===== src/rtl/yuv420_frame_ctrl_pkg.sv =====
// Shared types and constants for the yuv420 frame sequencer: stream dtype codes,
// FSM state encoding (also used for host state readback) and the latched frame config.
package yuv420_frame_ctrl_pkg;

  localparam int unsigned DTYPE_W    = 4;
  localparam int unsigned IMG_TYPE_W = 16;

  localparam logic [DTYPE_W-1:0] DTYPE_FRAME_START = 4'h1;
  localparam logic [DTYPE_W-1:0] DTYPE_FRAME_END   = 4'h2;
  localparam logic [DTYPE_W-1:0] DTYPE_PIXEL_MASK  = 4'hC;

  typedef enum logic [2:0] {
    ST_IDLE    = 3'd0,
    ST_ARMED   = 3'd1,
    ST_SKIP    = 3'd2,
    ST_CAPTURE = 3'd3,
    ST_DRAIN   = 3'd4
  } state_t;

  typedef struct packed {
    logic [IMG_TYPE_W-1:0] image_type;
    logic                  enable;
  } frame_cfg_t;

endpackage


===== src/rtl/yuv420_frame_ctrl_sat_counter.sv =====
// Saturating up-counter with synchronous clear; holds at all-ones instead of wrapping.
module yuv420_frame_ctrl_sat_counter #(
  parameter int unsigned WIDTH = 16
) (
  input  logic             clk,
  input  logic             resetb,
  input  logic             clr,
  input  logic             inc,
  output logic [WIDTH-1:0] q
);

  always_ff @(posedge clk or negedge resetb) begin
    if (!resetb) begin
      q <= '0;
    end else if (clr) begin
      q <= '0;
    end else if (inc && (q != '1)) begin
      q <= q + WIDTH'(1);
    end
  end

endmodule


===== src/rtl/yuv420_frame_ctrl.sv =====
// Frame-level sequencer ahead of the yuv420 packer: admits whole frames only when the
// downstream FIFO can hold them, latches per-frame config at FS, and keeps host counters.
module yuv420_frame_ctrl
  import yuv420_frame_ctrl_pkg::*;
#(
  parameter int unsigned FRAME_CNT_WIDTH = 16,
  parameter int unsigned WORD_CNT_WIDTH  = 24
) (
  input  logic                       clk,
  input  logic                       resetb,
  input  logic                       start,
  input  logic                       stop,
  input  logic [IMG_TYPE_W-1:0]      cfg_image_type,
  input  logic                       cfg_enable,
  input  logic [FRAME_CNT_WIDTH-1:0] cfg_num_frames,
  input  logic [WORD_CNT_WIDTH-1:0]  cfg_frame_words,
  input  logic [WORD_CNT_WIDTH-1:0]  fifo_free_words,
  input  logic                       dvi,
  input  logic [DTYPE_W-1:0]         dtypei,
  output logic                       dvo_gate,
  output logic [IMG_TYPE_W-1:0]      image_type,
  output logic                       yuv_enable,
  input  logic                       pk_dv,
  input  logic [DTYPE_W-1:0]         pk_dtype,
  output logic                       busy,
  output logic [FRAME_CNT_WIDTH-1:0] frames_captured,
  output logic [FRAME_CNT_WIDTH-1:0] frames_dropped,
  output logic [WORD_CNT_WIDTH-1:0]  frame_word_cnt
);

  logic fs_in, fe_in, pk_fs, pk_fe, pk_pix, fits;
  state_t                     state, state_nxt;
  logic                       pass, pass_nxt;
  logic                       stop_pend, stop_pend_nxt;
  logic [FRAME_CNT_WIDTH-1:0] frames_left, frames_left_nxt;
  frame_cfg_t                 cfg_q, cfg_nxt;
  logic                       gate_c, clr_cnt, inc_cap, inc_drop, latch_wc;
  logic [WORD_CNT_WIDTH-1:0]  word_cnt;

  assign fs_in  = dvi && (dtypei == DTYPE_FRAME_START);
  assign fe_in  = dvi && (dtypei == DTYPE_FRAME_END);
  assign pk_fs  = pk_dv && (pk_dtype == DTYPE_FRAME_START);
  assign pk_fe  = pk_dv && (pk_dtype == DTYPE_FRAME_END);
  assign pk_pix = pk_dv && (|(pk_dtype & DTYPE_PIXEL_MASK));
  assign fits   = fifo_free_words >= cfg_frame_words;

  assign dvo_gate   = dvi & gate_c;
  assign image_type = cfg_q.image_type;
  assign yuv_enable = cfg_q.enable;

  always_ff @(posedge clk or negedge resetb) begin
    if (!resetb) begin
      state          <= ST_IDLE;
      pass           <= 1'b0;
      stop_pend      <= 1'b0;
      frames_left    <= '0;
      cfg_q          <= '0;
      busy           <= 1'b0;
      frame_word_cnt <= '0;
    end else begin
      state       <= state_nxt;
      pass        <= pass_nxt;
      stop_pend   <= stop_pend_nxt;
      frames_left <= frames_left_nxt;
      cfg_q       <= cfg_nxt;
      busy        <= (state_nxt != ST_IDLE);
      if (clr_cnt) begin
        frame_word_cnt <= '0;
      end else if (latch_wc) begin
        frame_word_cnt <= word_cnt;
      end
    end
  end

  // Gate is opened combinationally on the admitted FS so the frame start is forwarded
  // the same cycle; a second FS while capturing is withheld and closes the frame.
  always_comb begin
    state_nxt       = state;
    pass_nxt        = pass;
    stop_pend_nxt   = stop_pend;
    frames_left_nxt = frames_left;
    cfg_nxt         = cfg_q;
    gate_c          = pass;
    clr_cnt         = 1'b0;
    inc_cap         = 1'b0;
    inc_drop        = 1'b0;
    latch_wc        = 1'b0;
    case (state)
      ST_IDLE: begin
        pass_nxt      = 1'b0;
        stop_pend_nxt = 1'b0;
        if (start) begin
          clr_cnt         = 1'b1;
          frames_left_nxt = cfg_num_frames;
          stop_pend_nxt   = stop;
          state_nxt       = ST_ARMED;
        end
      end
      ST_ARMED: begin
        if (stop) begin
          stop_pend_nxt = 1'b0;
          state_nxt     = ST_IDLE;
        end else if (fs_in) begin
          if (fits) begin
            cfg_nxt.image_type = cfg_image_type;
            cfg_nxt.enable     = cfg_enable;
            pass_nxt           = 1'b1;
            gate_c             = 1'b1;
            state_nxt          = ST_CAPTURE;
          end else begin
            inc_drop  = 1'b1;
            state_nxt = ST_SKIP;
          end
        end
      end
      ST_SKIP: begin
        pass_nxt = 1'b0;
        gate_c   = 1'b0;
        if (stop) begin
          stop_pend_nxt = 1'b0;
          state_nxt     = ST_IDLE;
        end else if (fe_in) begin
          state_nxt = ST_ARMED;
        end
      end
      ST_CAPTURE: begin
        gate_c = pass & ~fs_in;
        if (stop) begin
          stop_pend_nxt = 1'b1;
        end
        if (fs_in) begin
          inc_drop  = 1'b1;
          pass_nxt  = 1'b0;
          state_nxt = ST_DRAIN;
        end else if (fe_in) begin
          pass_nxt  = 1'b0;
          state_nxt = ST_DRAIN;
        end
      end
      ST_DRAIN: begin
        pass_nxt = 1'b0;
        if (stop) begin
          stop_pend_nxt = 1'b1;
        end
        if (pk_fe) begin
          inc_cap  = 1'b1;
          latch_wc = 1'b1;
          if (stop_pend || stop ||
              ((cfg_num_frames != '0) && (frames_left == FRAME_CNT_WIDTH'(1)))) begin
            state_nxt = ST_IDLE;
          end else begin
            frames_left_nxt = frames_left - FRAME_CNT_WIDTH'(1);
            state_nxt       = ST_ARMED;
          end
        end
      end
      default: begin
        pass_nxt  = 1'b0;
        state_nxt = ST_IDLE;
      end
    endcase
  end

  yuv420_frame_ctrl_sat_counter #(.WIDTH(FRAME_CNT_WIDTH)) u_cap_cnt (
    .clk(clk), .resetb(resetb), .clr(clr_cnt), .inc(inc_cap), .q(frames_captured)
  );

  yuv420_frame_ctrl_sat_counter #(.WIDTH(FRAME_CNT_WIDTH)) u_drop_cnt (
    .clk(clk), .resetb(resetb), .clr(clr_cnt), .inc(inc_drop), .q(frames_dropped)
  );

  // Counts packer pixel words of the frame currently leaving the packer.
  yuv420_frame_ctrl_sat_counter #(.WIDTH(WORD_CNT_WIDTH)) u_word_cnt (
    .clk(clk), .resetb(resetb), .clr(clr_cnt | pk_fs), .inc(pk_pix), .q(word_cnt)
  );

endmodule

===== config.mk =====
export PLATFORM = ihp-sg13g2
export DESIGN_NAME = yuv420_frame_ctrl
export DESIGN_NICKNAME = d
export VERILOG_FILES = /design/src/rtl/yuv420_frame_ctrl_pkg.sv /design/src/rtl/yuv420_frame_ctrl_sat_counter.sv /design/src/rtl/yuv420_frame_ctrl.sv
export SDC_FILE = /design/constraint.sdc
export NUM_CORES = 1
export LEC_CHECK = 0
export ABC_AREA = 1
export BUFFER_PORTS_ARGS = -buffer_cell sg13g2_buf_4
export CORE_ASPECT_RATIO = 0.5
export CORE_UTILIZATION = 60
export DETAILED_ROUTE_END_ITERATION = 8
export PLACE_DENSITY = 0.9
export SYNTH_ARGS = -nofsm -noshare
export SYNTH_HDL_FRONTEND = slang
export SYNTH_HIERARCHICAL = 1
export SYNTH_SLANG_ARGS = --single-unit

===== constraint.sdc =====
create_clock -name clk -period 3.43 [get_ports clk]
set_input_delay 0.343 -clock clk [delete_from_list [all_inputs] [get_ports clk]]
set_output_delay 0.343 -clock clk [all_outputs]
set_load 0.02 [all_outputs]

==> impl_metrics.yaml, run 1 <==
finish:
  fillerInstances: 666
  synthToLayoutAreaGrowth_pct: 32.3
  stdcell_count: 1205
  antenna_cells: 0
  drive_above_1_share_pct: 21.3
  layout_common_cells: "nand2_1, buf_4, inv_1"
  fin_area_um2: 16700
  mostFrequentLayoutCell: "nand2_1"
  fin_nets: 1293
  final_util_pct: 83.1
grt:
  grt_pass1_wl_um: 49000
  antenna_found_initial: 0
  grt_max_degree: 17
  grt_util_all_layers_pct: 12.4
  grt_overflow: 0
  grt_pass1_vias: 7015
cts:
  holdBufCountCts: 0
  clockBufferDepth: 3
  clock-sinks: 119
  htreeDepth: 5
  post_cts.repair.setup_buffers: 0
  cts.reportedPaths.clkPinSlew_ps: 20
  clock_latency_ps: 370
  numCtsBuffers: 49
  ctsResizeCount: 0
  tritoncts: "built"
  clock-root-buffer: "buf_8"
route:
  wire_per_inst_um: 25.8
  ant_nets: 0
  routed_wl_um: 31100
  drtIter0Drc: 688
  vias: 7523
  via_per_inst: 6.24
  drc_errors: 0
  first_pass_iters: 5
logic_synthesis:
  syn_avg_cell_area_um2: 13.3
  synth_warnings: 6
  netlist_area_um2: 12600
  yosysUniqueCellTypes: 31
  synth_seq_cells: 119
  syn_inst: 951
  yosysSeqAreaShare_pct: 46.2
  syn_nets: 1046
timing:
  slew_headroom_pct: 80.9
  period_minus_slack_ps: 2500
  rsz0062_at_grt: "no"
  finalClockSkew_ps: 6.92
  hold_viol_final: 0
  tightest_slew_ps: 478
  maxSlewViolCount: 0
  finalCritPeriodShare_pct: 72.8
  drv_fanout: 1
  whs_ps: 157
  finalSetupTns_ps: 0
  max_freq_mhz: 400
  fin_ws_ps: 932
  setup_viol: 0
placement:
  dp_hpwl_um: 22300
  globalplace.congestion: 0.470
  port_buffers: 169
  dpl.cell_count: 1147
  placedInstanceArea_um2: 15100
  dp_slack_ps: 1030
die:
  dieArea_um2: 33000
  die_h_um: 138
  coreArea_um2: 20100
  start_util_pct: 62.8
  pin_count: 170
  dieWidth_um: 240
  n_tap_cell: 0
  rows: 26
critical_path:
  cp.arrival_ps: 2740
  path_max_fanout: 8
  r2r_slack_ps: 930
  cp-end-kind: "flip-flop"
  crit_required_ps: 3670
  rr_worst_depth: 15
  crit_path_start_kind: "flip-flop"
  path_class: "flip-flop to flip-flop"
power_and_ir_drop:
  vdd_drop_max_v: 0.00372
  power_density_nw_per_um2: 288
  p_leak_nw: 376
  power_mw: 4.82
status:
  violations: "fanout limit"
  outcome: "finished with violations"
hold_path:
  hold_path_depth: 3
  hold_class: "input pin to flip-flop"
job:
  drv_cap: 0
==> cells in the mapped netlist (all sizes together) <==
master | count | area, µm²
nor3 | 60 | 624
dfrbpq | 119 | 5830
xnor2 | 5 | 72.6
nor4 | 13 | 142
a22oi | 12 | 130
a221oi | 2 | 29.0
o21ai | 69 | 626
nor2 | 100 | 758
inv | 156 | 867
nand3b | 2 | 25.4
nand4 | 22 | 240
xor2 | 2 | 29.0
nor2b | 9 | 81.6
nand2b | 18 | 174
a21o | 1 | 12.7
nand2 | 225 | 1680
a21oi | 23 | 214
and2 | 1 | 9.07
buf | 33 | 361
dlygate4sd1 | 1 | 14.5
nand3 | 78 | 708
==> worst max-delay path, cell delays in order (launching register included) <==
cell and delay (ps):
dfrbpq_1 210, inv_1 80, nor3_2 150, nand4_1 210
nor3_2 180, nand3_1 170, nor3_2 140, nand3_1 170
nor3_2 120, nand3_1 290, nand2_2 120, buf_1 150
nand2_2 100, buf_1 160, nand2_1 70, nand2_1 50
==> routing by layer <==
metal   wire (µm)  up-vias  global-route usage [%]
Metal3      11200      374                    16.0
Metal1          -     3655                       -
Metal4       2300        6                   0.624
Metal5         80        -                       0
Metal2      17500     3488                    35.5
==> layout make-up <==
type	count	area, µm²	share of cell area (%)
inverters	156	867	5.19
repair buffers	230	2900	17.3
multi-input cells	642	5550	33.3
clock buffers	49	1500	9.01
flip-flops and latches	119	5830	34.9
clock inverters	9	49.0	0.293
==> worst paths after layout <==
kind | from | to
max | u_word_cnt/q[2] | u_word_cnt/q[4]
min | cfg_image_type[3] | image_type[3]
max reg2reg | u_word_cnt/q[2] | u_word_cnt/q[4]
min reg2reg | image_type[2] | image_type[2]
max in group asynchronous | resetb | image_type[10]
min in group asynchronous | resetb | frame_word_cnt[8]
==> power by group <==
| part | switching, mW | total [mW] | internal [mW] |
|---|---|---|---|
| logic | 0.357 | 0.630 | 0.273 |
| registers | 0.121 | 2.24 | 2.12 |
| clock network | 0.562 | 1.95 | 1.39 |
| total | 1.04 | 4.82 | 3.78 |
==> cells by family (layout without fill, tap and decap cells) <==
kind of cell    Yosys count  in the layout  synth area share (%)
compound gates          107            107                  8.02
buf+inv                 190            444                  9.85
flops                   119            119                  46.2
xor+xnor                  7              7                 0.805
simple gates            528            528                  35.2
==> state kept, by name, summed over array words and instances, names as in the netlist <==
signal and count:
pass 1, state 3, frame_word_cnt 24, image_type 16, busy 1, u_cap_cnt/q 16, u_drop_cnt/q 16, yuv_enable 1
u_word_cnt/q 24, frames_left 16, stop_pend 1
Note: power is estimated with default switching activity, not from simulation.
==> inputs of run 2 (changes only) <==
--- a/config.mk
+++ b/config.mk
@@ -8,9 +8,9 @@
 export ABC_AREA = 1
 export BUFFER_PORTS_ARGS = -buffer_cell sg13g2_buf_4
 export CORE_ASPECT_RATIO = 0.5
-export CORE_UTILIZATION = 60
+export CORE_UTILIZATION = 56
 export DETAILED_ROUTE_END_ITERATION = 8
-export PLACE_DENSITY = 0.9
+export PLACE_DENSITY = 0.85
 export SYNTH_ARGS = -nofsm -noshare
 export SYNTH_HDL_FRONTEND = slang
 export SYNTH_HIERARCHICAL = 1
==> constraint.sdc (replaced) <==
create_clock -name clk -period 2.4 [get_ports clk]
set_input_delay 0.24 -clock clk [delete_from_list [all_inputs] [get_ports clk]]
set_output_delay 0.24 -clock clk [all_outputs]
set_load 0.02 [all_outputs]
==> run 2 against run 1 <==
Effect of this change:
- the run still ends with fanout limit unresolved
- register-to-register slack lost 700 ps
- power grew 43%
- flip-flop and latch count is the same
- non-clock buffer count grew 6
- die area grew 5.7%
- critical path depth shrank 1
- highest routed layer unchanged
==> impl_metrics.yaml, run 2 (same netlist as run 1, synthesis figures left out) <==
grt:
  grt_overflow: 0
  grt_util_all_layers_pct: 11.5
  grt_pass1_vias: 7040
  grt_pass1_wl_um: 47300
  antenna_found_initial: 0
  grt_max_degree: 17
die:
  n_tap_cell: 0
  pin_count: 170
  rows: 27
  die_h_um: 141
  dieWidth_um: 247
  dieArea_um2: 34900
  coreArea_um2: 21600
  start_util_pct: 58.4
route:
  via_per_inst: 6.11
  vias: 7394
  wire_per_inst_um: 24.9
  ant_nets: 0
  drc_errors: 0
  first_pass_iters: 5
  drtIter0Drc: 670
  routed_wl_um: 30200
power_and_ir_drop:
  power_density_nw_per_um2: 412
  switchingPower_mw: 1.50
  combPwrFrac_pct: 13.1
  pwr-share-clk_pct: 40.7
  vdd_drop_max_v: 0.00467
  swShare_pct: 21.8
  p_seq_share_pct: 46.3
  p_leak_nw: 454
  p_int_mw: 5.40
timing:
  drv_fanout: 1
  hold_viol_final: 0
  setup_viol: 0
  tightest_slew_ps: 525
  finalClockSkew_ps: 8.53
  finalCritPeriodShare_pct: 90.5
  whs_ps: 47.9
  maxSlewViolCount: 0
  rsz0062_at_grt: "no"
  slew_headroom_pct: 79.1
  max_freq_mhz: 460
  period_minus_slack_ps: 2170
  finalSetupTns_ps: 0
  fin_ws_ps: 227
cts:
  clock_latency_ps: 370
  cts.reportedPaths.clkPinSlew_ps: 20
  clock-root-buffer: "buf_8"
  ctsResizeCount: 0
  clock-sinks: 119
  holdBufCountCts: 0
  numCtsBuffers: 49
  clockBufferDepth: 3
  tritoncts: "built"
  htreeDepth: 5
  post_cts.repair.setup_buffers: 0
finish:
  layout_common_cells: "nand2_1, buf_4, inv_1"
  fillerInstances: 849
  reg.largest.list: "frame_word_cnt x24, u_word_cnt/q x24"
  drive_above_1_share_pct: 21.5
  antenna_cells: 0
  seq_area_um2: 5830
  multiInputGateArea_um2: 5550
  fin_area_um2: 16700
  synthToLayoutAreaGrowth_pct: 32.7
  final_util_pct: 77.5
  fin_nets: 1299
  mostFrequentLayoutCell: "nand2_1"
status:
  violations: "fanout limit"
  outcome: "finished with violations"
critical_path:
  crit_required_ps: 2650
  path_max_fanout: 8
  path_class: "flip-flop to flip-flop"
  cp-end-kind: "flip-flop"
  cp.arrival_ps: 2420
  crit_path_start_kind: "flip-flop"
placement:
  dp_hpwl_um: 22200
  placedInstanceArea_um2: 15200
  globalplace.congestion: 0.436
  dp_slack_ps: 299
  port_buffers: 169
job:
  drv_cap: 0
hold_path:
  hold_class: "input pin to flip-flop"
==> run 2: cell types whose count changed in the layout (fill, tap and decap cells not counted), sizes merged <==
cell,previous run,this run
buf,279,285
==> run 2: power groups by stage <==
stage | clock, mW | combinational, mW | sequential (mW)
global placement | 0 | 0.849 | 3.20
detailed placement | 0 | 0.876 | 3.21
CTS | 2.80 | 0.899 | 3.19
floorplan | 0 | 0.433 | 3.23
finish | 2.81 | 0.901 | 3.19
global route | 2.92 | 0.988 | 3.22
==> run 2: worst max-delay path, stage by stage (launching register included) <==
cell	delay, ps
dfrbpq_1	220
nand2_2	100
nor3_2	160
nand4_1	210
nor3_2	190
nand3_1	180
nor3_2	140
nand3_1	160
nor3_2	110
nand3_1	130
nand2_2	80
nand2_2	90
buf_1	170
nand2_1	70
nand2_1	50
==> run 2: area by class of cell <==
type                            count  share of cell area (%)
Clock buffer                       49                    8.98
Clock inverter                      9                   0.293
Inverter                          156                    5.18
Multi-Input combinational cell    642                    33.2
Sequential cell                   119                    34.8
Timing Repair Buffer              236                    17.6
==> run 2: layer usage <==
metal / GRT usage, % / up-vias / wire, µm
Metal4: 0.464 / 6 / 1810
Metal1: - / 3657 / -
Metal5: 0 / - / 23
Metal3: 15.1 / 325 / 11100
Metal2: 32.6 / 3406 / 17300
==> run 2: per-stage QoR <==
step | instances | power [mW]
floorplan | 951 | 3.67
global placement | 1152 | 4.05
detailed placement | 1152 | 4.08
CTS | 1210 | 6.89
global route | 1211 | 7.13
finish | 1211 | 6.90
==> run 2: final timing paths <==
path,from,to,slack [ps],cells after the start
max in group asynchronous,resetb,frame_word_cnt[15],1560,4
min in group asynchronous,resetb,u_word_cnt/q[2],90,1
min reg2reg,image_type[5],image_type[5],290,2
max reg2reg,u_word_cnt/q[0],u_word_cnt/q[7],230,14
min,cfg_image_type[5],image_type[5],50,3
max,u_word_cnt/q[0],u_word_cnt/q[7],230,14
==> inputs of run 3 (changes only) <==
--- a/config.mk
+++ b/config.mk
@@ -5,12 +5,11 @@
 export SDC_FILE = /design/constraint.sdc
 export NUM_CORES = 1
 export LEC_CHECK = 0
-export ABC_AREA = 1
 export BUFFER_PORTS_ARGS = -buffer_cell sg13g2_buf_4
 export CORE_ASPECT_RATIO = 0.5
-export CORE_UTILIZATION = 56
+export CORE_UTILIZATION = 38
 export DETAILED_ROUTE_END_ITERATION = 8
-export PLACE_DENSITY = 0.85
+export PLACE_DENSITY = 0.62
 export SYNTH_ARGS = -nofsm -noshare
 export SYNTH_HDL_FRONTEND = slang
 export SYNTH_HIERARCHICAL = 1
==> run 3 against run 2 <==
Effect of this change:
- register-to-register slack gained 140 ps
- power fell by 8.1%
- clock power down 1%
- die area up 34%
- worst setup slack better by 140 ps
- via count shrank 15%
- count of clock-buffer cells in the layout is the same
- clock skew is 0.98 ps lower
- the run still ends with fanout limit unresolved
- flip-flop and latch count stayed put
- sequential power decreased by 5%
- sequential share of layout area grew 1.1 points
- first-iteration DRC count down 50%
==> impl_metrics.yaml, run 3 <==
placement:
  port_buffers: 169
  dp_hpwl_um: 21000
  dpl.cell_count: 966
  globalplace.congestion: 0.481
critical_path:
  crit_path_start_kind: "flip-flop"
  cp.arrival_ps: 2280
  path_class: "flip-flop to flip-flop"
  critPathTopFamily: "simple AND/OR/NAND/NOR gates"
  crit_slowest_cell: "nor3_1"
  crit_required_ps: 2640
  r2r_slack_ps: 360
  rr_startpoint: "state[0]"
  cp-end-kind: "flip-flop"
  path_max_fanout: 5
  crit_chain: "nor2b_1, nand2_1, nor3_1, nor2_1, a21oi_1, nand3_1, buf_1, nor3_1, and4_1, nor3_1"
  critical_path_buf_inv_count: 1
  crit_top_cell: "nor3_1"
  rr_worst_depth: 10
  cpPeakStageDelay_ps: 290
  regToRegEndpoint: "u_drop_cnt/q[10]"
die:
  rows: 33
  dieArea_um2: 46900
  dieWidth_um: 289
  start_util_pct: 38.8
  n_tap_cell: 0
  die_h_um: 162
  pin_count: 170
  coreArea_um2: 31600
power_and_ir_drop:
  vdd_drop_max_v: 0.00580
  p_leak_nw: 1090
  switchingPower_mw: 1.19
  swShare_pct: 18.7
  combPwrFrac_pct: 8.6
  pwr-share-clk_pct: 43.7
  power_density_nw_per_um2: 391
  power_mw: 6.35
  p_int_mw: 5.16
  p_seq_share_pct: 47.7
logic_synthesis:
  synthTopCellsByArea: "dfrbpq_1, o21ai_1, a21oi_1"
  synth_warnings: 6
  syn_inst: 775
  synthFlopType: "dfrbpq_1"
  syn_avg_cell_area_um2: 15.8
  synth_seq_cells: 119
  yosysSeqAreaShare_pct: 47.5
  netlist_area_um2: 12300
  yosys.area.top_type_share_pct: 47.5
  syn_nets: 870
  synth_top_area_cell: "dfrbpq_1"
  yosysUniqueCellTypes: 35
  ys_top_cells_by_count: "dfrbpq_1, o21ai_1, nand2_1"
  yosys.cell_count.top_type: "dfrbpq_1"
finish:
  stdcell_count: 1024
  fillerInstances: 1773
  drive_above_1_share_pct: 24.0
  mostFrequentLayoutCell: "buf_4"
  layout_common_cells: "buf_4, dfrbpq_1, o21ai_1"
  synthToLayoutAreaGrowth_pct: 32.3
  antenna_cells: 0
  reg.largest.list: "frame_word_cnt x24, u_word_cnt/q x24"
  fin_nets: 1112
cts:
  post_cts.repair.setup_buffers: 0
  clock-root-buffer: "buf_8"
  ctsResizeCount: 0
  numCtsBuffers: 49
  holdBufCountCts: 0
  tritoncts: "built"
  clock-sinks: 119
  clockBufferDepth: 3
  clock_latency_ps: 370
  htreeDepth: 5
  cts.reportedPaths.clkPinSlew_ps: 20
timing:
  finalCritPeriodShare_pct: 84.9
  period_minus_slack_ps: 2040
  drv_fanout: 1
  maxSlewViolCount: 0
  slew_headroom_pct: 84.3
  setup_viol: 0
  finalClockSkew_ps: 7.54
  tightest_slew_ps: 395
  max_freq_mhz: 491
  rsz0062_at_grt: "no"
  hold_viol_final: 0
  finalSetupTns_ps: 0
hold_path:
  hold_class: "input pin to flip-flop"
  holdCritStartpoint: "cfg_image_type[4]"
  hold_path_depth: 2
  min_to: "image_type[4]"
route:
  drc_errors: 0
  wire_per_inst_um: 26.1
  routed_wl_um: 26700
  vias: 6306
  ant_nets: 0
  via_per_inst: 6.16
  drtIter0Drc: 333
  first_pass_iters: 4
grt:
  grt_max_degree: 17
  antenna_found_initial: 0
  grt_pass1_vias: 6398
  grt_util_all_layers_pct: 7.64
  grt_pass1_wl_um: 42400
  grt_overflow: 0
status:
  outcome: "finished with violations"
  violations: "fanout limit"
job:
  drv_cap: 0
==> run 3: logic make-up (layout without fill, tap and decap cells) <==
family | count (synthesis) | count (layout) | synth area share, %
AO/OA/AOI/OAI | 189 | 189 | 15.0
AND/OR/NAND/NOR | 339 | 339 | 26.1
multiplexers | 20 | 20 | 2.96
XOR/XNOR | 19 | 19 | 2.25
buffers and inverters | 89 | 338 | 6.18
flip-flops | 119 | 119 | 47.5
==> run 3: area by class of cell <==
type | instances | area (µm²) | area share (%)
clock buffers | 49 | 1500 | 9.27
inverters | 53 | 288 | 1.78
flip-flops and latches | 119 | 5830 | 35.9
clock inverters | 9 | 49.0 | 0.302
multi-input cells | 567 | 5680 | 35.0
repair buffers | 227 | 2880 | 17.7
==> run 3: worst max path at each step <==
stage / to / startpoint / slack, ps / depth (start not counted)
finish: u_drop_cnt/q[10] / state[0] / 360 / 10
global route: u_drop_cnt/q[10] / state[0] / 130 / 10
CTS: u_drop_cnt/q[10] / state[0] / 370 / 10
detailed placement: u_drop_cnt/q[10] / cfg_frame_words[2] / 230 / 13
global placement: u_drop_cnt/q[10] / cfg_frame_words[2] / 250 / 13
floorplan: u_drop_cnt/q[13] / cfg_frame_words[2] / 540 / 11
==> run 3: power by group through the flow <==
stage / Combinational, mW / Clock (mW) / Sequential (mW)
after floorplan: 0.297 / 0 / 3.04
after global placement: 0.538 / 0 / 3.04
after detailed placement: 0.545 / 0 / 3.05
after CTS: 0.550 / 2.81 / 3.03
after global routing: 0.609 / 2.93 / 3.04
final: 0.548 / 2.77 / 3.02
==> run 3: routing by layer <==
| layer | track usage, % | routed length (µm) |
|---|---|---|
| Metal2 | 21.2 | 16100 |
| Metal3 | 10.6 | 9990 |
| Metal5 | 0 | 0 |
| Metal4 | 0 | 610 |
==> run 3: metrics by stage <==
stage	util [%]	worst slack, ps	hold WS (ps)	instance area (µm²)
final	51.3	363	65.5	16200
after global placement	46.4	252	285	14700
after detailed placement	46.4	227	287	14700
after floorplan	-	537	270	12300
after global routing	51.3	130	22.9	16200
after CTS	51.3	373	30.7	16200
